## config.mk

```make
export PLATFORM = asap7
export DESIGN_NAME = seq_dot2_mac
export DESIGN_NICKNAME = d
export VERILOG_FILES = /design/src/rtl/mac_pkg.sv /design/src/rtl/shift_add_datapath.sv /design/src/rtl/seq_dot2_mac.sv
export SDC_FILE = /design/constraint.sdc
export NUM_CORES = 1
export LEC_CHECK = 0
export ABC_AREA = 1
export BUFFER_PORTS_ARGS = -buffer_cell BUFx2_ASAP7_75t_R
export CAP_MARGIN = 0
export CORE_MARGIN = 1
export CORE_UTILIZATION = 55
export CORNER = WC
export DETAILED_ROUTE_END_ITERATION = 10
export PLACE_DENSITY = 0.76
export REMOVE_ABC_BUFFERS = 1
export SLEW_MARGIN = 20
export SYNTH_ARGS = -nofsm -noshare
export SYNTH_HDL_FRONTEND = slang
export SYNTH_SLANG_ARGS = --single-unit
export TNS_END_PERCENT = 10
```

## constraint.sdc

```tcl
# times in ps, capacitances in fF
create_clock -name clk -period 795 [get_ports clk]
set_input_delay 39.75 -clock clk [delete_from_list [all_inputs] [get_ports clk]]
set_output_delay 39.75 -clock clk [all_outputs]
set_load 1 [all_outputs]
```

## src/rtl/mac_pkg.sv

```systemverilog
// Shared constants and state encoding for the sequential two-term MAC.
package mac_pkg;

    localparam int unsigned DefaultWidth = 8;
    localparam int unsigned StepCntWidth = $clog2(DefaultWidth) + 1;

    typedef enum logic [1:0] {
        StIdle  = 2'd0,
        StMulAb = 2'd1,
        StMulCd = 2'd2,
        StDone  = 2'd3
    } state_e;

endpackage

```

## src/rtl/shift_add_datapath.sv

```systemverilog
// Shared shift-add multiplier datapath: one partial-product step per enabled cycle into a
// single accumulator that spans both products.
module shift_add_datapath
    import mac_pkg::*;
#(
    parameter int unsigned WIDTH = DefaultWidth
) (
    input  logic               clk,
    input  logic               reset,
    input  logic               clr,
    input  logic               load_ab,
    input  logic               load_cd,
    input  logic               step,
    input  logic [WIDTH-1:0]   mcand_in,
    input  logic [WIDTH-1:0]   mplier_in,
    output logic [2*WIDTH:0]   acc,
    output logic               last_step
);

    logic [2*WIDTH-1:0]      mcand_q, mcand_d;
    logic [WIDTH-1:0]        mplier_q, mplier_d;
    logic [2*WIDTH:0]        acc_q, acc_d;
    logic [StepCntWidth-1:0] cnt_q, cnt_d;

    assign last_step = (cnt_q == StepCntWidth'(WIDTH - 1));
    // Exposes the sum including the current step so the caller can capture it on the last step.
    assign acc = acc_d;

    always_comb begin
        acc_d    = acc_q;
        mcand_d  = mcand_q;
        mplier_d = mplier_q;
        cnt_d    = cnt_q;
        if (clr) begin
            acc_d = '0;
            cnt_d = '0;
        end else if (step) begin
            acc_d    = acc_q + (mplier_q[0] ? {1'b0, mcand_q} : '0);
            mcand_d  = mcand_q << 1;
            mplier_d = mplier_q >> 1;
            cnt_d    = last_step ? '0 : cnt_q + 1'b1;
        end
        // A load overrides the shift so the next product starts on the following cycle.
        if (load_ab || load_cd) begin
            mcand_d  = {{WIDTH{1'b0}}, mcand_in};
            mplier_d = mplier_in;
        end
    end

    always_ff @(posedge clk or negedge reset) begin
        if (!reset) begin
            mcand_q  <= '0;
            mplier_q <= '0;
            acc_q    <= '0;
            cnt_q    <= '0;
        end else begin
            mcand_q  <= mcand_d;
            mplier_q <= mplier_d;
            acc_q    <= acc_d;
            cnt_q    <= cnt_d;
        end
    end

endmodule

```

## src/rtl/seq_dot2_mac.sv

```systemverilog
// Sequential a*b + c*d over a shared shift-add datapath; fixed 2*WIDTH-cycle latency,
// registered result/carry/done.
module seq_dot2_mac
    import mac_pkg::*;
#(
    parameter int unsigned WIDTH = DefaultWidth
) (
    input  logic               clk,
    input  logic               reset,
    input  logic               start,
    input  logic [WIDTH-1:0]   a,
    input  logic [WIDTH-1:0]   b,
    input  logic [WIDTH-1:0]   c,
    input  logic [WIDTH-1:0]   d,
    output logic               busy,
    output logic               done,
    output logic [2*WIDTH-1:0] result,
    output logic               carry
);

    state_e             state_q, state_d;
    logic [WIDTH-1:0]   c_q, d_q;
    logic [2*WIDTH-1:0] result_q, result_d;
    logic               carry_q, carry_d;
    logic               done_q, done_d;

    logic               clr, load_ab, load_cd, step, last_step;
    logic [2*WIDTH:0]   acc;
    logic [WIDTH-1:0]   mcand_in, mplier_in;

    // a/b go straight into the datapath on the start edge; c/d wait in holding regs.
    assign mcand_in  = load_ab ? a : c_q;
    assign mplier_in = load_ab ? b : d_q;

    shift_add_datapath #(
        .WIDTH (WIDTH)
    ) u_datapath (
        .clk       (clk),
        .reset     (reset),
        .clr       (clr),
        .load_ab   (load_ab),
        .load_cd   (load_cd),
        .step      (step),
        .mcand_in  (mcand_in),
        .mplier_in (mplier_in),
        .acc       (acc),
        .last_step (last_step)
    );

    always_comb begin
        state_d  = state_q;
        clr      = 1'b0;
        load_ab  = 1'b0;
        load_cd  = 1'b0;
        step     = 1'b0;
        result_d = result_q;
        carry_d  = carry_q;
        done_d   = 1'b0;
        case (state_q)
            StIdle: begin
                if (start) begin
                    clr     = 1'b1;
                    load_ab = 1'b1;
                    state_d = StMulAb;
                end
            end
            StMulAb: begin
                step = 1'b1;
                if (last_step) begin
                    load_cd = 1'b1;
                    state_d = StMulCd;
                end
            end
            StMulCd: begin
                step = 1'b1;
                if (last_step) begin
                    {carry_d, result_d} = acc;
                    done_d              = 1'b1;
                    state_d             = StDone;
                end
            end
            StDone:  state_d = StIdle;
            default: state_d = StIdle;
        endcase
    end

    always_ff @(posedge clk or negedge reset) begin
        if (!reset) begin
            state_q  <= StIdle;
            c_q      <= '0;
            d_q      <= '0;
            result_q <= '0;
            carry_q  <= 1'b0;
            done_q   <= 1'b0;
        end else begin
            state_q  <= state_d;
            result_q <= result_d;
            carry_q  <= carry_d;
            done_q   <= done_d;
            if (load_ab) begin
                c_q <= c;
                d_q <= d;
            end
        end
    end

    assign busy   = (state_q != StIdle);
    assign done   = done_q;
    assign result = result_q;
    assign carry  = carry_q;

endmodule

```

==> qor.txt, run 1 <==
status = complete, no violations
routed wl M4 = 99 um
Core Rows = 43
first-pass GRT wire length = 2330 um
Avg Vias per Cell = 6.34
die width = 13.8 um
simple-gate share of the synthesized area = 20.4%
vias in the first global route = 5087
share of the synthesized area in the top cell type = 40.4%
Layout Nets = 770
number of fillers in the final layout = 743
Root Buffer = BUFx4
sequential power share = 30.6%
flip-flop and latch count after synthesis = 81
CP max FO = 14
post-layout min period = 617 ps
largest family of logic cells by synthesized area = compound AO/OA/AOI/OAI gates
Setup-failing EPs final = 0
switch share = 45.2%
Fin. Hold Viols = 0
Detailed Routing Iterations Pass 1 = 4
area growth from synthesis to layout = 15.6%
via count = 5227
Startpoint Class = flop
top cells by area, synth = DFFASRHQNx1 (40%), NOR2x1 (7.7%), AO21x1 (7.4%)
Synth Area per Inst = 0.130 um^2
Port-buffer cells = 53
max-cap violation count = 0
number of gates resized after cts = 0
Skew-Pair Late Insertion Delay = 96 ps
# DRC = 0
Synth warnings = 1
CTS tree = built
Routed M2 length = 496 um
Compound-Gate Fraction of Synth Area = 25.7%
xor/xnor share of the synthesized area = 2.34%
count of non-filler cells in the finished layout = 824
DRT antenna net count = 0
routed wire length = 1380 um
Hold Crit Class = in2async
CTS buffer count = 9
leakage = 845 nW
final instance area = 87.9 um^2
Post-synth top flop = DFFASRHQNx1
register area share after synthesis = 40.4%
routability cong. = 0.533
WL M3 = 756 um
largest net degree at the start of global routing = 52
Post-Synthesis Cell Area = 76.1 um^2
kind of critical path = reg2reg
top cell type by total area after synthesis = DFFASRHQNx1
maximum vdd drop = 2.25 mV
switching pwr = 0.257 mW
Util after Layout = 64.6%
Fmax achieved = 1620 MHz
post-synthesis instance total = 584
slew margin rel. = 27.9%
Setup Skew = 8.10 ps
Clock Sinks = 81
total track usage = 9.37%
clock buffer depth = 2
max-slew violations = 0
DIE HEIGHT = 13.8 um
RSZ-0062 raised after global routing = no
Final HPWL DP = 994 um
Max H-tree Level = 3
average wire per standard cell = 1.68 um
total gr overflow = 0
clock power share = 10.7%
CORE AREA = 136 um^2
Comb pwr share = 58.7%
Int Power = 0.310 mW
Worst-Margin Slew = 231 ps
I/O pins = 54
Hold Slack = 9.55 ps
Starting Density = 55.9%
die area = 189 um^2
Worst Path Required = 858 ps
max layer used = M5
Async S/R FF share, synth = 100%
arrival time of the worst setup path = 680 ps
initial drt markers = 100
Ant. Diodes = 0
CTS clock-pin slew for the worst setup and hold paths = 38 ps
adder-cell share of the synthesized area = 0.268%
ratio of cells with drive above 1 in the final layout = 26.4%
Setup Total Neg Slack = 0 ps
placed cells = 769
crit share post-route = 77.6%
Yosys cell types = 34
endpoint type of the worst setup path = flop
Post-DP Area = 83.3 um^2
PD cells = 6460 nW/um^2
==> kinds of logic (layout without fill, tap and decap cells) <==
family,count (synthesis),after routing
buffers and inverters,151,225
flip-flops,81,81
AO/OA/AOI/OAI,184,184
adder cells (fa/ha/maj),1,1
other,1,81
AND/OR/NAND/NOR,155,155
XOR/XNOR,11,11
==> what timing repair did <==
action                                 CTS  global route
setup buffers                            0             0
hold buffers                            40             0
endpoints found under the hold margin   69             0
==> final cells by class <==
| class | instances | area (um^2) | area share, % |
|---|---|---|---|
| Tap cell | 86 | 2.51 | 2.85 |
| Timing Repair Buffer | 100 | 7.38 | 8.39 |
| Clock buffer | 12 | 1.47 | 1.67 |
| Clock inverter | 3 | 0.277 | 0.315 |
| Sequential cell | 81 | 30.7 | 34.9 |
| Tie cell | 81 | 3.54 | 4.03 |
| Inverter | 110 | 5.03 | 5.72 |
| Multi-Input combinational cell | 351 | 37.0 | 42.1 |
==> cells in the mapped netlist (all sizes together) (2+ instances only) <==
| master | number |
|---|---|
| NAND3 | 3 |
| AND2 | 15 |
| OR3 | 4 |
| OAI21 | 46 |
| BUF | 41 |
| XOR2 | 10 |
| AO32 | 19 |
| NOR3 | 4 |
| NAND2 | 44 |
| AND3 | 5 |
| AOI21 | 33 |
| DFFASRHQN | 81 |
| AO21 | 65 |
| OA21 | 13 |
| NOR2 | 78 |
| INV | 110 |
| OR2 | 2 |
| AO22 | 6 |
==> per-stage QoR <==
stage               worst slack [ps]  total power, mW
floorplan                      -23.0            0.461
global placement                 189            0.500
detailed placement               182            0.505
CTS                              177            0.568
global route                     145            0.592
finish                           178            0.568
==> power groups by stage <==
stage	combinational [mW]	sequential, mW	clock [mW]
floorplan	0.285	0.176	0
CTS	0.332	0.174	0.0619
global route	0.351	0.176	0.0645
detailed placement	0.329	0.176	0
finish	0.333	0.174	0.0608
global placement	0.324	0.176	0
==> critical path: stages, from the launching register on <==
cell         delay [ps]
DFFASRHQNx1         169
BUFx3                95
NOR2x2               38
NAND2x2              29
INVx2                19
NOR2x2               30
NAND2x2              26
INVx2                15
NAND2x1              17
OR2x2                37
OAI21x1              26
AND2x2               40
OAI21x1              20
AOI21x1              20
==> sequential cells by signal, indices dropped and copies added, names as in the netlist <==
register / cells
state_q: 2
c_q: 8
u_datapath.mcand_q: 16
d_q: 8
u_datapath.cnt_q: 4
done: 1
carry: 1
result: 16
u_datapath.mplier_q: 8
u_datapath.acc_q: 17
==> worst paths after layout <==
check | startpoint | to | slack (ps) | depth (start not counted)
hold reg to reg | u_datapath.mplier_q[1]$_DFFE_PN0P_ | u_datapath.mplier_q[1]$_DFFE_PN0P_ | 85 | 1
hold / removal | reset | u_datapath.mcand_q[13]$_DFFE_PN0P_ | 10 | 3
min in group clk | d[4] | d_q[4]$_DFFE_PN0P_ | 21 | 4
setup reg to reg | u_datapath.mplier_q[0]$_DFFE_PN0P_ | result[14]$_DFFE_PN0P_ | 178 | 13
max in group asynchronous | reset | result[0]$_DFFE_PN0P_ | 600 | 4
setup / recovery | u_datapath.mplier_q[0]$_DFFE_PN0P_ | result[14]$_DFFE_PN0P_ | 178 | 13
==> metal layers <==
layer	vias up	track usage, %
M3	215	21.0
M5	0	2.75
M4	35	2.65
M1	2062	-
M2	2915	19.0
M6	0	0
M7	-	0
==> placed cells by master (no fill, tap or decap), drive strengths merged <==
cell type and instances:
INV 113, BUF 112, DFFASRHQN 81, TIEHI 81, NOR2 78, AO21 65, OAI21 46, NAND2 44
AOI21 33, AO32 19, AND2 15, OA21 13, XOR2 10, AO22 6, AND3 5, OR3 4
NOR3 4, NAND3 3, OR2 2, AOI22 1, XNOR2 1, OA211 1, FA 1
Power figures use the tool's default switching activity.
==> run 2, diff against run 1 <==
==> constraint.sdc (replaced) <==
# times in ps, capacitances in fF
create_clock -name clk -period 640 [get_ports clk]
set_input_delay 32 -clock clk [delete_from_list [all_inputs] [get_ports clk]]
set_output_delay 32 -clock clk [all_outputs]
set_load 1 [all_outputs]
==> qor.txt, run 2 (synthesis gave the netlist of run 1 again) <==
max-cap violation count = 0 (unchanged)
pre-CTS WS = 66.1 ps (-115 ps)
Starting Density = 55.9% (unchanged)
total track usage = 9.30% (-0.068 points)
Skew-Pair Late Insertion Delay = 97 ps (about the same)
max incr delay on CP = 146 ps (-24 ps)
Worst Path Required = 705 ps (-152 ps)
Setup WS post-layout = 56.3 ps (-122 ps)
DRT antenna net count = 0 (unchanged)
maximum vdd drop = 2.77 mV (+23%)
CTS clock-pin slew for the worst setup and hold paths = 41 ps (+3 ps)
clock power share = 11.2% (+0.5 points)
number of fillers in the final layout = 746 (+0.40%)
Fin. Hold Viols = 0 (unchanged)
die width = 13.8 um (unchanged)
CP max FO = 13 (-1)
Worst-Margin Slew = 196 ps (-35.1 ps)
arrival time of the worst setup path = 649 ps (-31 ps)
CTS buffer count = 9 (unchanged)
Largest register FFs = 17 (unchanged)
ratio of cells with drive above 1 in the final layout = 26.9% (+0.50 points)
crit-path leading delay family = simple AND/OR/NAND/NOR gates
switch share = 45.1% (-0.095 points)
I/O pins = 54 (unchanged)
commonest cells after routing, fill and taps aside = BUFx2 (99), INVx1 (96), DFFASRHQNx1 (81), TIEHIx1 (81), NOR2x1 (67)
Hold Crit Class = in2reg
CORE AREA = 136 um^2 (unchanged)
CTS tree = built
post-layout min period = 584 ps (-33.5 ps)
# DRC = 0 (unchanged)
Worst path slowest cell = DFFASRHQNx1
Port-buffer cells = 53 (unchanged)
Setup-failing EPs final = 0 (unchanged)
GRT M3 Usage = 20.2% (-0.85 points)
PD cells = 8000 nW/um^2 (+24%)
Top reg by flops = u_datapath.acc_q
Hold Slack = 10.9 ps (+1.31 ps)
initial drt markers = 110 (+10%)
Startpoint Class = flop
crit path cell chain = BUFx3 -> NOR2x2 -> XOR2x2 -> NOR2x2 -> INVx2 -> NOR2x1 -> INVx2 -> OR2x2 -> OAI21x1 -> NAND3x1 -> NAND2x1 -> AOI21x1
Root Buffer = BUFx4
max-slew violations = 0 (unchanged)
commonest non-fill, non-tap cell in the layout = BUFx2
CP bufs+invs = 3 (unchanged)
Avg Vias per Cell = 6.36 (+0.29%)
Layout Nets = 774 (+0.52%)
final instance area = 88.7 um^2 (+0.85%)
vias in the first global route = 5102 (+0.29%)
Comb pwr share = 58.5% (-0.2 points)
slew margin rel. = 38.8% (+11 points)
switching pwr = 0.320 mW (+25%)
RSZ-0062 raised after global routing = no
largest net degree at the start of global routing = 32 (-38%)
DIE HEIGHT = 13.8 um (unchanged)
via count = 5274 (+0.90%)
total gr overflow = 0 (unchanged)
postcts setup bufs = 0 (unchanged)
Setup Skew = 7.95 ps (-0.147 ps)
Post-DP Area = 83.6 um^2 (+0.40%)
Clock Sinks = 81 (unchanged)
leakage = 859 nW (+1.6%)
GRT busiest layer = M3
first-pass GRT wire length = 2330 um (+0.22%)
grt M2 use = 19.7% (+0.64 points)
routed wire length = 1370 um (-0.72%)
Core Rows = 43 (unchanged)
crit share post-route = 91.2% (+14 points)
GR Util M4 = 2.55% (-0.10 points)
endpoint type of the worst setup path = flop
clock buffer depth = 2 (unchanged)
Final HPWL DP = 1020 um (+2.3%)
Ant. Diodes = 0 (unchanged)
Int Power = 0.389 mW (+25%)
status = complete, no violations
Max H-tree Level = 3 (unchanged)
Detailed Routing Iterations Pass 1 = 3 (-1)
kind of critical path = reg2reg
die area = 189 um^2 (unchanged)
sequential power share = 30.3% (-0.3 points)
routability cong. = 0.548 (+2.7%)
area growth from synthesis to layout = 16.6%
average wire per standard cell = 1.66 um (-1.3%)
Fmax achieved = 1710 MHz (+5.7%)
-- run 2: changes by cell type in the layout (fill, tap and decap cells not counted), sizes merged --
cell,previous run,this run
BUF,112,116
CKINVDC,0,1
-- run 2: power groups by stage --
stage	Clock [mW]	Sequential (mW)	Combinational [mW]
after floorplan	0	0.218	0.354
after global placement	0	0.217	0.405
after detailed placement	0	0.218	0.411
after CTS	0.0808	0.215	0.416
after global routing	0.0845	0.218	0.439
final	0.0797	0.215	0.415
-- run 2: routing by layer --
metal | up-vias | wire (um) | part of all wire [%]
M1 | 2072 | - | -
M2 | 2899 | 481 | 35
M3 | 269 | 748 | 54
M4 | 34 | 110 | 8.0
M5 | 0 | 33 | 2.4
M6 | 0 | 0 | 0
M7 | - | 0 | 0
-- run 2: through the flow --
step / instances / power [mW] / utilization, % / setup TNS (ps)
after global placement: 772 / 0.623 / 61.5 / 0
after detailed placement: 772 / 0.629 / 61.5 / 0
after CTS: 829 / 0.711 / 65.2 / 0
after floorplan: 623 / 0.572 / - / -4115
after global routing: 829 / 0.741 / 65.2 / 0
final: 829 / 0.709 / 65.2 / 0
-- run 2: timing repair --
action	4_1_cts	5_1_grt
endpoints found under the hold margin	76	0
hold buffers	41	0
resized for setup	0	0
-- run 2: worst register-to-register path, delay by kind of cell, from the launching register on --
| kind | cells | stage delay, ps |
|---|---|---|
| XOR/XNOR | 1 | 73 |
| AO/OA/AOI/OAI | 2 | 36 |
| buffers and inverters | 3 | 123 |
| AND/OR/NAND/NOR | 6 | 175 |
| flip-flops | 1 | 146 |
-- run 2: path summary, 6_finish.rpt --
path                                                    start                                  to  slack [ps]  cells past startpoint
setup / recovery           u_datapath.mplier_q[0]$_DFFE_PN0P_                   carry$_DFFE_PN0P_          56                     12
hold / removal                                           d[4]                  d_q[4]$_DFFE_PN0P_          11                      4
setup reg to reg           u_datapath.mplier_q[0]$_DFFE_PN0P_                   carry$_DFFE_PN0P_          56                     12
hold reg to reg            u_datapath.mplier_q[4]$_DFFE_PN0P_  u_datapath.mplier_q[4]$_DFFE_PN0P_          85                      1
max in group asynchronous                               reset  u_datapath.mplier_q[2]$_DFFE_PN0P_         464                      5
min in group asynchronous                               reset   u_datapath.mcand_q[9]$_DFFE_PN0P_          18                      4
-- run 2: area by class of cell --
class                   instances  area (um^2)  area share [%]
clock buffers                  12         1.50            1.69
clock inverters                 4        0.583           0.658
inverters                     110         5.03            5.67
multi-input cells             351         37.0            41.7
flip-flops and latches         81         30.7            34.6
well taps                      86         2.51            2.83
tie cells                      81         3.54            4.00
repair buffers                104         7.79            8.78
==> run 3, diff against run 2 <==
--- a/config.mk
+++ b/config.mk
@@ -8,11 +8,13 @@
 export ABC_AREA = 1
 export BUFFER_PORTS_ARGS = -buffer_cell BUFx2_ASAP7_75t_R
 export CAP_MARGIN = 0
+export CELL_PAD_IN_SITES_DETAIL_PLACEMENT = 1
+export CELL_PAD_IN_SITES_GLOBAL_PLACEMENT = 2
 export CORE_MARGIN = 1
-export CORE_UTILIZATION = 55
+export CORE_UTILIZATION = 40
 export CORNER = WC
 export DETAILED_ROUTE_END_ITERATION = 10
-export PLACE_DENSITY = 0.76
+export PLACE_DENSITY = 0.79
 export REMOVE_ABC_BUFFERS = 1
 export SLEW_MARGIN = 20
 export SYNTH_ARGS = -nofsm -noshare
==> qor.txt, run 3 (synthesis gave the netlist of run 1 again) <==
total track usage = 8.32% (-0.98 points)
CTS tree = built
routability cong. = 0.593 (+8.3%)
pre-CTS WS = 68.7 ps (+2.64 ps)
Largest register FFs = 17 (unchanged)
maximum vdd drop = 1.89 mV (-32%)
Starting Density = 41.1% (-15 points)
Worst-Margin Slew = 238 ps (+42.3 ps)
largest net degree at the start of global routing = 52 (+63%)
endpoint type of the worst setup path = flop
via count = 5287 (+0.25%)
clock power share = 10.8% (-0.4 points)
commonest non-fill, non-tap cell in the layout = BUFx2
post-layout min period = 579 ps (-4.53 ps)
switch share = 45.8% (+0.66 points)
Clock Sinks = 81 (unchanged)
Skew-Pair Late Insertion Delay = 98 ps (about the same)
PD cells = 8010 nW/um^2 (about the same)
commonest cells after routing, fill and taps aside = BUFx2 (99), INVx1 (96), DFFASRHQNx1 (81), TIEHIx1 (81), NOR2x1 (67)
clock buffer depth = 2 (unchanged)
Max H-tree Level = 3 (unchanged)
Top reg by flops = u_datapath.acc_q
RSZ-0062 raised after global routing = no
die area = 249 um^2 (+32%)
Detailed Routing Iterations Pass 1 = 4 (+1)
Setup Skew = 9.19 ps (+1.24 ps)
Final HPWL DP = 1170 um (+16%)
Post-DP Area = 84.1 um^2 (+0.59%)
switching pwr = 0.326 mW (+1.9%)
status = complete, no violations
leakage = 856 nW (-0.35%)
die width = 15.8 um (+15%)
sequential power share = 30.0% (-0.3 points)
Routed M2 length = 607 um (+26%)
Layout Nets = 774 (unchanged)
Setup Total Neg Slack = 0 ps (unchanged)
Setup-failing EPs final = 0 (unchanged)
Core Rows = 50 (+16%)
postcts setup bufs = 0 (unchanged)
vias in the first global route = 5447 (+6.8%)
CTS buffer count = 9 (unchanged)
crit share post-route = 90.5% (-0.71 points)
Worst Path Required = 702 ps (-4 ps)
CP max FO = 12 (-1)
DIE HEIGHT = 15.8 um (+15%)
DRT antenna net count = 0 (unchanged)
routed wl M4 = 82 um (-25%)
Port-buffer cells = 53 (unchanged)
Hold Crit Class = in2async
ratio of cells with drive above 1 in the final layout = 26.9% (unchanged)
total gr overflow = 0 (unchanged)
Ant. Diodes = 0 (unchanged)
I/O pins = 54 (unchanged)
WL M3 = 861 um (+15%)
Fmax achieved = 1730 MHz (+0.78%)
Root Buffer = BUFx4
placed cells = 787 (+1.9%)
kind of critical path = reg2reg
Tot Pwr = 0.713 mW (+0.46%)
initial drt markers = 127 (+15%)
Fin. Hold Viols = 0 (unchanged)
Int Power = 0.386 mW (-0.76%)
# DRC = 0 (unchanged)
count of non-filler cells in the finished layout = 843 (+1.7%)
routed wire length = 1590 um (+16%)
slew margin rel. = 25.6% (-13 points)
number of fillers in the final layout = 1275 (+71%)
max-cap violation count = 0 (unchanged)
Util after Layout = 48.1% (-17 points)
Comb pwr share = 59.1% (+0.6 points)
arrival time of the worst setup path = 641 ps (-8 ps)
area growth from synthesis to layout = 17.0%
first-pass GRT wire length = 2640 um (+13%)
CORE AREA = 185 um^2 (+36%)
Setup WS post-layout = 60.8 ps (+4.53 ps)
Avg Vias per Cell = 6.27 (-1.4%)
CTS clock-pin slew for the worst setup and hold paths = 40 ps (about the same)
max-slew violations = 0 (unchanged)
final instance area = 89.0 um^2 (+0.36%)
average wire per standard cell = 1.89 um (+14%)
Hold Slack = 9.44 ps (-1.42 ps)
Startpoint Class = flop
==> run 3: per-layer routing <==
layer / vias to the layer above / track usage [%] / share of wire (%)
M6: 0 / 0 / 0
M4: 36 / 2.02 / 5.1
M2: 2997 / 17.1 / 38
M7: - / 0 / 0
M5: 0 / 2.40 / 2.6
M1: 2071 / - / -
M3: 183 / 18.7 / 54
==> run 3: layout make-up <==
type	instances	area [um^2]	share of cell area, %
clock buffer	12	1.37	1.54
clock inverter	4	0.612	0.688
inverter	110	5.03	5.65
multi-input combinational	351	37.0	41.6
sequential	81	30.7	34.5
tap	100	2.92	3.28
tie	81	3.54	3.98
timing repair buffer	104	7.80	8.76
==> run 3: repair_timing <==
item | in CTS | in global routing
hold buffers | 40 | 0
hold endpoints to repair | 76 | 0
gates resized for setup | 0 | 0
==> run 3: worst max-delay path: stages, from the launching register on <==
cell         delay [ps]
DFFASRHQNx1         125
BUFx2                91
NOR2x2               42
XOR2x2               74
NOR2x2               26
INVx2                19
NOR2x1               27
INVx2                20
OR2x2                31
OAI21x1              17
NAND3x1              23
NAND2x1              25
AOI21x1              21
==> run 3: power by group through the flow <==
stage                     logic, mW  registers, mW  clock network [mW]
after global placement        0.414          0.217                   0
after floorplan               0.354          0.218                   0
after detailed placement      0.419          0.218                   0
final                         0.421          0.214              0.0772
after global routing          0.448          0.217              0.0826
after CTS                     0.424          0.215              0.0790
==> run 3: worst paths after layout <==
kind,depth (start not counted),end,from,slack [ps]
setup / recovery,12,carry$_DFFE_PN0P_,u_datapath.mplier_q[0]$_DFFE_PN0P_,61
hold / removal,3,result[11]$_DFFE_PN0P_,reset,9
setup reg to reg,12,carry$_DFFE_PN0P_,u_datapath.mplier_q[0]$_DFFE_PN0P_,61
hold reg to reg,1,u_datapath.mplier_q[1]$_DFFE_PN0P_,u_datapath.mplier_q[1]$_DFFE_PN0P_,84
max in group asynchronous,4,u_datapath.acc_q[12]$_DFF_PN0_,reset,494
min in group clk,4,d_q[7]$_DFFE_PN0P_,d[7],10
